[src/rtl/regfile_read_port_pkg.sv]
// Shared sizes, register word type and stage-1 control payload for the register-file read port.
package regfile_read_port_pkg;

  localparam int unsigned NREGS    = 32;
  localparam int unsigned DATA_W   = 32;
  localparam int unsigned ADDR_W   = 5;
  localparam int unsigned GRP_N    = 8;
  localparam int unsigned NGRP     = NREGS / GRP_N;
  localparam int unsigned SEL_LO_W = 3;
  localparam int unsigned SEL_HI_W = ADDR_W - SEL_LO_W;

  typedef logic [DATA_W-1:0] word_t;

  typedef struct packed {
    logic [SEL_HI_W-1:0] hi;
    logic                byp;
    word_t               byp_data;
  } s1_ctl_t;

endpackage

[src/rtl/regfile_read_port_if.sv]
// Read request / read response handshake bundle of the register-file read port.
interface regfile_read_port_if;
  import regfile_read_port_pkg::*;

  logic              in_valid;
  logic [ADDR_W-1:0] in_sel;
  logic              in_ready;
  logic              out_valid;
  word_t             out_data;
  logic              out_ready;

  modport master (
    output in_valid, in_sel, out_ready,
    input  in_ready, out_valid, out_data
  );

  modport slave (
    input  in_valid, in_sel, out_ready,
    output in_ready, out_valid, out_data
  );

endinterface

[src/rtl/mux8_1.sv]
// Combinational 8:1 word selector used for the stage-1 partial reads.
module mux8_1
  import regfile_read_port_pkg::*;
(
  input  word_t               d [GRP_N],
  input  logic [SEL_LO_W-1:0] sel,
  output word_t               y
);

  assign y = d[sel];

endmodule

[src/rtl/regfile_read_port.sv]
// Two-stage pipelined register-file read port with write bypass and hard-wired zero register.
module regfile_read_port
  import regfile_read_port_pkg::*;
(
  input  logic              clk,
  input  logic              reset_n,
  input  word_t             regs [NREGS],
  input  logic              wr_en,
  input  logic [ADDR_W-1:0] wr_addr,
  input  word_t             wr_data,
  regfile_read_port_if.slave bus
);

  logic    s1_v;
  logic    s2_v;
  logic    s2_adv_c;
  logic    s1_adv_c;
  logic    in_ready_c;
  logic    accept_c;
  logic    byp_c;
  word_t   grp_c  [NGRP][GRP_N];
  word_t   part_c [NGRP];
  word_t   s1_part [NGRP];
  s1_ctl_t s1_ctl;
  word_t   out_q;

  // Split the file into groups of eight; register 0 always reads as zero.
  always_comb begin
    for (int g = 0; g < int'(NGRP); g++) begin
      for (int i = 0; i < int'(GRP_N); i++) begin
        grp_c[g][i] = regs[g*int'(GRP_N) + i];
      end
    end
    grp_c[0][0] = '0;
  end

  for (genvar g = 0; g < int'(NGRP); g++) begin : g_mux
    mux8_1 u_mux (
      .d   (grp_c[g]),
      .sel (bus.in_sel[SEL_LO_W-1:0]),
      .y   (part_c[g])
    );
  end

  // A same-cycle write to the requested register wins over the stale file contents.
  assign byp_c = wr_en && (wr_addr == bus.in_sel) && (bus.in_sel != '0);

  assign s2_adv_c   = !s2_v || bus.out_ready;
  assign s1_adv_c   = s1_v && s2_adv_c;
  assign in_ready_c = !s1_v || s1_adv_c;
  assign accept_c   = bus.in_valid && in_ready_c;

  assign bus.in_ready  = in_ready_c;
  assign bus.out_valid = s2_v;
  assign bus.out_data  = out_q;

  // Stage 1: capture the partial reads and bypass decision; bubbles leave data untouched.
  always_ff @(posedge clk or negedge reset_n) begin
    if (!reset_n) begin
      s1_v   <= 1'b0;
      s1_ctl <= '0;
      for (int g = 0; g < int'(NGRP); g++) begin
        s1_part[g] <= '0;
      end
    end else begin
      if (in_ready_c) begin
        s1_v <= accept_c;
      end
      if (accept_c) begin
        s1_part <= part_c;
        s1_ctl  <= '{hi: bus.in_sel[ADDR_W-1:SEL_LO_W], byp: byp_c, byp_data: wr_data};
      end
    end
  end

  // Stage 2: final group select; holds while the consumer stalls.
  always_ff @(posedge clk or negedge reset_n) begin
    if (!reset_n) begin
      s2_v  <= 1'b0;
      out_q <= '0;
    end else if (s2_adv_c) begin
      s2_v <= s1_v;
      if (s1_v) begin
        out_q <= s1_ctl.byp ? s1_ctl.byp_data : s1_part[s1_ctl.hi];
      end
    end
  end

endmodule

[src/flat_wrapper.sv]
// flat-port wrapper written by rule: the top's interface ports become plain ports
module regfile_read_port_flat import regfile_read_port_pkg::*;
  (clk, reset_n, regs, wr_en, wr_addr, wr_data, bus_in_valid, bus_in_sel, bus_out_ready, bus_in_ready, bus_out_valid, bus_out_data);
  regfile_read_port_if bus_i ();
  input  logic clk;
  input  logic reset_n;
  input  word_t regs[NREGS];
  input  logic wr_en;
  input  logic [ADDR_W-1:0] wr_addr;
  input  word_t wr_data;
  input wire logic [$bits(bus_i.in_valid)-1:0] bus_in_valid;
  input wire logic [$bits(bus_i.in_sel)-1:0] bus_in_sel;
  input wire logic [$bits(bus_i.out_ready)-1:0] bus_out_ready;
  output wire logic [$bits(bus_i.in_ready)-1:0] bus_in_ready;
  output wire logic [$bits(bus_i.out_valid)-1:0] bus_out_valid;
  output wire logic [$bits(bus_i.out_data)-1:0] bus_out_data;
  assign bus_i.in_valid = bus_in_valid;
  assign bus_i.in_sel = bus_in_sel;
  assign bus_i.out_ready = bus_out_ready;
  assign bus_in_ready = bus_i.in_ready;
  assign bus_out_valid = bus_i.out_valid;
  assign bus_out_data = bus_i.out_data;
  regfile_read_port u_core (.clk(clk), .reset_n(reset_n), .regs(regs), .wr_en(wr_en), .wr_addr(wr_addr), .wr_data(wr_data), .bus(bus_i));
endmodule
[config.mk]
export PLATFORM = ihp-sg13g2
export DESIGN_NAME = regfile_read_port_flat
export DESIGN_NICKNAME = d
export VERILOG_FILES = /design/src/rtl/regfile_read_port_pkg.sv /design/src/rtl/regfile_read_port_if.sv /design/src/rtl/mux8_1.sv /design/src/rtl/regfile_read_port.sv /design/src/flat_wrapper.sv
export SDC_FILE = /design/constraint.sdc
export NUM_CORES = 1
export LEC_CHECK = 0
export ABC_AREA = 1
export BUFFER_PORTS_ARGS = -buffer_cell sg13g2_buf_2
export CAP_MARGIN = 20
export CORE_AREA = 18 18 362 365
export DETAILED_ROUTE_END_ITERATION = 6
export DIE_AREA = 0 0 380 383
export PLACE_DENSITY = 0.62
export REMOVE_ABC_BUFFERS = 1
export SLEW_MARGIN = 5
export SYNTH_ARGS = -nofsm -noshare
export SYNTH_HDL_FRONTEND = slang
export SYNTH_SLANG_ARGS = --single-unit
[constraint.sdc]
create_clock -name clk -period 1.4 [get_ports clk]
set_clock_uncertainty 0.1 [all_clocks]
set_input_delay 0.42 -clock clk [delete_from_list [all_inputs] [get_ports clk]]
set_output_delay 0.42 -clock clk [all_outputs]
set_load 0.02 [all_outputs]
==> impl_metrics.toml, run 1 <==
[status]
status = "finished with violations"
violations = "fanout limit"

[cts]
clk_latency_ps = 300
cts_buffer_depth = 3
cts_root_buf = "buf_16"
path_clk_slew_ps = 20
cts_tree = "built"
cts_hold_repair.buffers = 0
clock_sinks = 197
h-tree-depth = 5
tritoncts.num_buffers = 49

[die]
die_w_um = 380
rows = 91
initial_core_util_pct = 33.52
die-area_mm2 = 0.1455
num_tap_cells = 0
io_pins = 1105
fp.dieH_um = 383
core-area_mm2 = 0.1182

[power]
switching_share_pct = 25.18
power.density_mw_per_mm2 = 423.1
seqPwrFrac_pct = 40.8
power_frac_comb_pct = 28.1
p_leak_nw = 4311
p_clk_share_pct = 31.1
ir_drop_mv = 28.52
p_int_mw = 17.24
p_switching_mw = 5.803

[placement]
dp.cells = 4971
routabilityCongestion = 0.6450
port_buffers = 1072
hpwlAfterDp_mm = 132.5

[timing]
setup_viol = 0
fin_crit_sh_pct = 97.26
setup_tns_ps = 0
finalHoldViolations = 0
grt_setup_unrepaired = "true"
post-route-min-period_ps = 1362
relSlewSlack_pct = 88.31
slew_viol_final = 0
fmax_ghz = 0.7344
drv_fanout = 1
worstMarginPinSlew_ps = 293.2

[synthesis]
syn-instance-count = 3576
syn_area_per_cell_um2 = 11.08
synthesis.area_mm2 = 0.03963
synth-seq-cells = 197
synth_cell_types = 24
ys_seq_area_share_pct = 24.35
synth_warnings = 1

[critical_path]
critPathLaunchType = "input port"
path_class = "input port to flop"
required_ps = 1480
cp_max_fo = 8
end_kind = "flop"
cp.arrival_ps = 1440

[route]
drt_iter0_drc = 1683
wl_per_cell_um = 30.19
dr_total_vias = 26983
drcViolationCount = 0
routed_wl_mm = 151.8
viasPerCell = 5.365
firstDrtPassIters = 5
ant_nets = 0

[global_routing]
grt_pass1_vias = 27275
grt_first_pass_wirelength_mm = 212.6
grt-ovfl-total = 0
grt_util_all_layers_pct = 13.03
antenna_found_initial = 2
grt_max_degree = 17

[hold_path]
hold_class = "flop to flop"

[final_layout]
nNetsFinal = 6097
area.growth.synth_to_final_pct = 37.44
n_antenna_cell = 0
final_cells = 5029
drive_above_1_share_pct = 33.55

[job]
cap_violations = 0
==> path summary, 6_finish.rpt <==
kind / startpoint / endpoint / slack [ps] / cells after the start
max: bus_in_sel[2] / u_core.s1_part[9] / 40 / 12
min: u_core.s1_ctl[20] / u_core.s1_ctl[20] / 190 / 2
max reg2reg: u_core.s1_v / u_core.s1_part[31] / 160 / 11
min reg2reg: u_core.s1_ctl[20] / u_core.s1_ctl[20] / 190 / 2
max in group asynchronous: reset_n / u_core.s1_ctl[1] / 360 / 4
min in group asynchronous: reset_n / u_core.s1_part[4] / 410 / 2
==> cell families after synthesis <==
| family | Yosys count | synth area share [%] |
|---|---|---|
| AOI/OAI and AO/OA | 228 | 5.631 |
| xor gates and xnor gates | 4 | 0.1465 |
| buffers and inverters | 695 | 18.77 |
| DFF | 197 | 24.35 |
| muxes | 17 | 0.7783 |
| and+or+nand+nor | 2435 | 50.32 |
==> what timing repair did <==
item | in CTS | in global routing
gates resized for setup | 10 | 12
hold endpoints to repair | 0 | 0
endpoints found under the setup margin | 36 | 19
pin swaps | 0 | 2
setup buffers | 1 | 4
==> cells in the mapped netlist, drive strengths merged <==
library cell	count	area (um2)
o21ai	1	9.072
inv	441	2419
nand2b	143	1297
nor2b	161	1689
xor2	1	14.52
dfrbpq	197	9651
nand2	1498	11310
nand3b	15	190.5
buf	254	5022
nand3	532	4826
nor2	86	631.4
xnor2	3	43.55
mux2	17	308.4
a21oi	227	2223
==> per-stage QoR <==
step	power, mW	util (%)	setup slack, ps	hold WS, ps	cell area, um2
after CTS	23.12	46.02	-5.447	134.3	54410
final	23.04	46.08	38.31	189.3	54470
after detailed placement	15.90	44.07	-464.9	184.8	52100
after floorplan	12.25	-	-1171	169.1	34610
after global placement	15.83	44.01	-281.5	180.2	52020
after global routing	24.07	46.08	-3.717	131.5	54470
==> power groups by stage <==
| stage | Combinational, mW | Clock, mW | Sequential [mW] |
|---|---|---|---|
| after floorplan | 2.69 | 0 | 9.56 |
| after global placement | 6.38 | 0 | 9.45 |
| after detailed placement | 6.44 | 0 | 9.46 |
| after CTS | 6.49 | 7.22 | 9.42 |
| after global routing | 7.12 | 7.46 | 9.50 |
| final | 6.47 | 7.16 | 9.41 |
==> placed cells by master, fill, tap and decap left out, drive strengths merged <==
cell / count
xor2: 1
mux2: 17
o21ai: 1
nor2b: 161
nand2b: 143
a21oi: 227
buf: 1702
dfrbpq: 197
nor2: 86
inv: 446
nand3: 532
nand3b: 15
xnor2: 3
nand2: 1498
==> layer usage <==
metal	global-route usage (%)	vias up	routed length [um]
Metal3	21.95	764	69740
Metal1	-	13998	-
Metal4	0.2332	14	6571
Metal5	0.06567	-	255
Metal2	30.57	12207	75260
==> worst max-delay path, stage by stage <==
cell	delay (ps)
buf_4	100
inv_4	50
buf_8	100
buf_8	80
buf_1	120
buf_2	150
nand2_1	90
nand3_1	50
nand2_1	70
nor2b_2	60
nand2_1	100
nand2_2	40
==> state kept, by name, indices dropped and copies added (netlist names) <==
| name | cells |
|---|---|
| u_core.bus.out_valid | 1 |
| u_core.s1_ctl | 35 |
| u_core.s1_part | 128 |
| u_core.s1_v | 1 |
| u_core.bus.out_data | 32 |
==> final cells by class <==
type,instances,area [um2]
repair buffers,1653,17600
fillers,7731,63750
inverters,441,2419
multi-input cells,2684,22540
flip-flops and latches,197,9654
clock buffers,49,2223
clock inverters,5,27.22
Power figures use the tool's default switching activity.
==> run 2: changes to the inputs <==
--- a/config.mk
+++ b/config.mk
@@ -13,6 +13,7 @@
 export DIE_AREA = 0 0 380 383
 export PLACE_DENSITY = 0.62
 export REMOVE_ABC_BUFFERS = 1
+export SETUP_SLACK_MARGIN = 0.05
 export SLEW_MARGIN = 5
 export SYNTH_ARGS = -nofsm -noshare
 export SYNTH_HDL_FRONTEND = slang
==> constraint.sdc (replaced) <==
create_clock -name clk -period 1.3 [get_ports clk]
set_clock_uncertainty 0.1 [all_clocks]
set_input_delay 0.39 -clock clk [delete_from_list [all_inputs] [get_ports clk]]
set_output_delay 0.39 -clock clk [all_outputs]
set_load 0.02 [all_outputs]
==> run 2 against run 1 <==
Effect of this change:
- critical path type is now input port to output pin
- sequential cell count stayed put
- clock-buffer cell count did not move
- worst setup slack worse by 73 ps
- power is 9.9% higher
- via count increased by 0.75%
- largest power group unchanged
- first-iteration DRC count rose by 0.95%
- critical endpoint is now bus_in_ready
- non-clock buffer count is 18 higher
- sequential power up 8%
- routed wire length grew 1.4%
- the flow finishes with violations (fanout limit, setup timing)
==> impl_metrics.toml, run 2 (synthesized netlist as in run 1, its figures left out) <==
[status]
status = "finished with violations"
violations = "fanout limit, setup timing"

[final_layout]
drive_above_1_share_pct = 37.43
nNetsFinal = 6115
largest_reg_flops = 128
area.growth.synth_to_final_pct = 41.61
layout_commonest_cell = "nand2_1"
largest-register = "u_core.s1_part"
n_antenna_cell = 0
mostFrequentLayoutCells = "nand2_1 (1256), buf_2 (1213), nand3_1 (532)"

[cts]
cts_hold_repair.buffers = 0
cts_buffer_depth = 3
clock_sinks = 197
cts_root_buf = "buf_16"
cts_tree = "built"
clk_latency_ps = 300
path_clk_slew_ps = 20
h-tree-depth = 5
tritoncts.num_buffers = 49

[timing]
hold_ws_ps = 168.2
drv_fanout = 1
slew_viol_final = 0
finalHoldViolations = 0
relSlewSlack_pct = 88.85
setup_slack_ps = -34.21
post-route-min-period_ps = 1334
grt_setup_unrepaired = "true"
setup_viol = 1
worstMarginPinSlew_ps = 279.5
setup_tns_ps = -34.21
fin_crit_sh_pct = 102.6
fmax_ghz = 0.7495

[critical_path]
r2r-start = "u_core.s1_v"
cp_max_fo = 2
path_class = "input port to output pin"
cp-startpoint = "bus_out_ready"
required_ps = 810
cp.arrival_ps = 840
critPathLaunchType = "input port"
end_kind = "output pin"

[die]
num_tap_cells = 0
io_pins = 1105
die-area_mm2 = 0.1455
fp.dieH_um = 383
core-area_mm2 = 0.1182
rows = 91
die_w_um = 380
initial_core_util_pct = 33.52

[global_routing]
antenna_found_initial = 1
grt_pass1_vias = 27403
grt_max_degree = 17
grt_util_all_layers_pct = 13.09
grt-ovfl-total = 0
grt_first_pass_wirelength_mm = 213.9

[hold_path]
min_from = "wr_data[23]"
hold_class = "input port to flop"

[power]
ir_drop_mv = 21.74
power.density_mw_per_mm2 = 451.3
p_leak_nw = 4263

[placement]
routabilityCongestion = 0.6450
port_buffers = 1072
hpwlAfterDp_mm = 132.7

[route]
dr_total_vias = 27185
viasPerCell = 5.386
ant_nets = 0
wl_per_cell_um = 30.50
routed_wl_mm = 153.9
drcViolationCount = 0
firstDrtPassIters = 5
drt_iter0_drc = 1699

[job]
cap_violations = 0
==> run 2: cell types whose count changed in the layout (fill, tap and decap cells not counted), sizes merged <==
cell | before | now
buf | 1702 | 1720
==> run 2: per-stage QoR <==
step	util [%]	area (um2)	cells	total power [mW]	setup WS, ps
global placement	44.24	52300	4972	17.15	-358.5
finish	47.47	56120	5047	25.33	-34.21
CTS	46.50	54970	5037	25.12	-34.16
global route	47.47	56120	5047	26.40	-64.15
floorplan	-	34610	3322	13.19	-1241
detailed placement	44.27	52330	4977	17.22	-477.2
==> run 2: final cells by class <==
cell class,instances,area (um2)
fill,7595,62100
multi-input combinational,2684,23120
timing repair buffer,1671,18660
sequential,197,9656
inverter,441,2440
clock buffer,49,2223
clock inverter,5,27.22
==> run 2: power by group <==
group	internal [mW]	switching, mW
sequential	9.70	0.452
combinational	3.69	3.74
clock	5.47	2.27
total	18.9	6.46
==> run 2: final timing paths <==
path / end / slack (ps) / cells past startpoint
max: bus_in_ready / -30 / 6
min in group asynchronous: u_core.s1_part[39] / 380 / 3
max in group asynchronous: u_core.bus.out_data[17] / 470 / 4
min: u_core.s1_ctl[23] / 170 / 3
min reg2reg: u_core.s1_part[95] / 190 / 2
max reg2reg: u_core.s1_part[73] / 50 / 12
==> run 2: routing by layer <==
metal,routed length (um),vias to the layer above,GRT usage [%]
Metal1,-,14039,-
Metal2,77350,12385,30.95
Metal3,70160,755,21.94
Metal4,6387,6,0.2503
Metal5,52,-,0
==> run 2: critical path, cell delays in order <==
cell and delay, ps:
buf_16 60, inv_8 20, buf_1 60, nand3_1 90
buf_2 130, buf_8 90
==> run 2: repair_timing <==
action,4_1_cts,5_1_grt
pin swaps,4,16
hold endpoints to repair,0,0
setup endpoints to repair,54,113
gates resized for setup,51,192
setup buffers,6,11
==> run 3: changes to the inputs <==
==> constraint.sdc (replaced) <==
create_clock -name clk -period 1.25 [get_ports clk]
set_clock_uncertainty 0.1 [all_clocks]
set_input_delay 0.375 -clock clk [delete_from_list [all_inputs] [get_ports clk]]
set_output_delay 0.375 -clock clk [all_outputs]
set_load 0.02 [all_outputs]
==> run 3 against run 2 <==
Effect of this change:
- the flow still finishes with violations (fanout limit, setup timing)
- first-iteration DRC count shrank 1.9%
- global-route usage grew 0.17 points
- die area is the same
- via count is essentially flat
- routed wire length grew 0.65%
- final cell count grew 0.71%
- register-to-register slack lost 120 ps
- critical path type unchanged
==> impl_metrics.toml, run 3 (synthesized netlist as in run 1, its figures left out) <==
[global_routing]
grt_pass1_vias = 27729
grt_max_degree = 17
grt-ovfl-total = 0
grt_util_all_layers_pct = 13.26
grt_first_pass_wirelength_mm = 216.3
antenna_found_initial = 1

[cts]
path_clk_slew_ps = 20
h-tree-depth = 5
cts_root_buf = "buf_16"
cts_tree = "built"
cts_hold_repair.buffers = 0
clk_latency_ps = 300
cts_buffer_depth = 3
tritoncts.num_buffers = 49
clock_sinks = 197

[timing]
finalHoldViolations = 0
relSlewSlack_pct = 89.13
hold_ws_ps = 158.7
drv_fanout = 1
fmax_ghz = 0.7453
grt_setup_unrepaired = "true"
setup_tns_ps = -556.1
setup_viol = 27
fin_crit_sh_pct = 107.3
slew_viol_final = 0
setup_slack_ps = -91.66
post-route-min-period_ps = 1342
worstMarginPinSlew_ps = 272.6

[die]
initial_core_util_pct = 33.52
die-area_mm2 = 0.1455
die_w_um = 380
core-area_mm2 = 0.1182
num_tap_cells = 0
fp.dieH_um = 383
io_pins = 1105
rows = 91

[final_layout]
drive_above_1_share_pct = 37.22
layout_commonest_cell = "nand2_1"
largest_reg_flops = 128
mostFrequentLayoutCells = "nand2_1 (1263), buf_2 (1191), nand3_1 (532)"
fill_cells = 7571
area.growth.synth_to_final_pct = 43.28
largest-register = "u_core.s1_part"
nNetsFinal = 6151
final_cells = 5083
postLayoutCellArea_mm2 = 0.05678
n_antenna_cell = 0

[job]
cap_violations = 0

[critical_path]
cp-startpoint = "bus_out_ready"
r2r-end = "u_core.s1_part[70]"
r2r_cells = 12
endpoint = "bus_in_ready"
path_class = "input port to output pin"
cp_max_fo = 2
critPathLaunchType = "input port"
r2r-start = "u_core.s1_v"
end_kind = "output pin"
cp.arrival_ps = 870
required_ps = 780
r2r_slack_ps = -70

[route]
firstDrtPassIters = 5
drcViolationCount = 0
wl_per_cell_um = 30.48
viasPerCell = 5.349
routedLengthmetal2_mm = 77.23
routed_wl_mm = 154.9
wl_metal4_mm = 6.910
metal3_length_mm = 70.76
ant_nets = 0
drt_iter0_drc = 1667
dr_total_vias = 27189

[power]
ir_drop_mv = 16.32
p_total_mw = 26.51
p_leak_nw = 4236
power.density_mw_per_mm2 = 466.8

[placement]
hpwlAfterDp_mm = 134.3
routabilityCongestion = 0.6451
port_buffers = 1072
place_area_mm2 = 0.05289
dp.cells = 5008

[hold_path]
hold_class = "input port to flop"

[status]
status = "finished with violations"
violations = "fanout limit, setup timing"
[run 3: cell count changes in the layout (fill, tap and decap cells not counted), sizes merged]
cell | before | now
buf | 1720 | 1756
[run 3: worst min-delay path by stage]
stage | from | endpoint | slack, ps | depth (start not counted)
finish | wr_data[20] | u_core.s1_ctl[20] | 160 | 3
detailed placement | u_core.s1_part[68] | u_core.s1_part[68] | 180 | 2
CTS | wr_data[20] | u_core.s1_ctl[20] | 100 | 3
floorplan | u_core.s1_ctl[29] | u_core.s1_ctl[29] | 170 | 2
global route | wr_data[20] | u_core.s1_ctl[20] | 100 | 3
global placement | u_core.s1_ctl[4] | u_core.s1_ctl[4] | 180 | 2
[run 3: per-layer routing]
metal / up-vias / global-route usage, % / part of all wire (%)
Metal5: - / 0 / 0.030
Metal4: 8 / 0.4693 / 4.5
Metal3: 756 / 22.27 / 46
Metal2: 12307 / 31.08 / 50
Metal1: 14118 / - / -
[run 3: timing repair]
action	in CTS	in global routing
pin swaps	8	6
setup buffers	14	8
endpoints found under the setup margin	127	157
gates resized for setup	180	68
[run 3: metrics by stage]
stage,util [%],setup WS [ps]
global placement,44.69,-367.4
detailed placement,44.74,-731.8
finish,48.03,-91.66
floorplan,-,-1276
CTS,47.63,-70.74
global route,48.03,-136.5
[run 3: critical path, cell delays in order]
cell     delay [ps]
buf_8            60
inv_2            30
buf_1            70
nand3_1         100
buf_2           140
buf_8            90
[run 3: power by group]
group,total [mW],internal [mW],switching (mW)
clock,8.06,5.69,2.36
combinational,7.87,3.98,3.89
sequential,10.6,10.1,0.477
[run 3: cell type report]
type | instances | area [um2] | share of cell area (%)
inverters | 441 | 2420 | 4.263
repair buffers | 1707 | 19390 | 34.14
clock inverters | 5 | 27.22 | 0.04793
clock buffers | 49 | 2223 | 3.914
flip-flops and latches | 197 | 9662 | 17.01
multi-input cells | 2684 | 23070 | 40.62
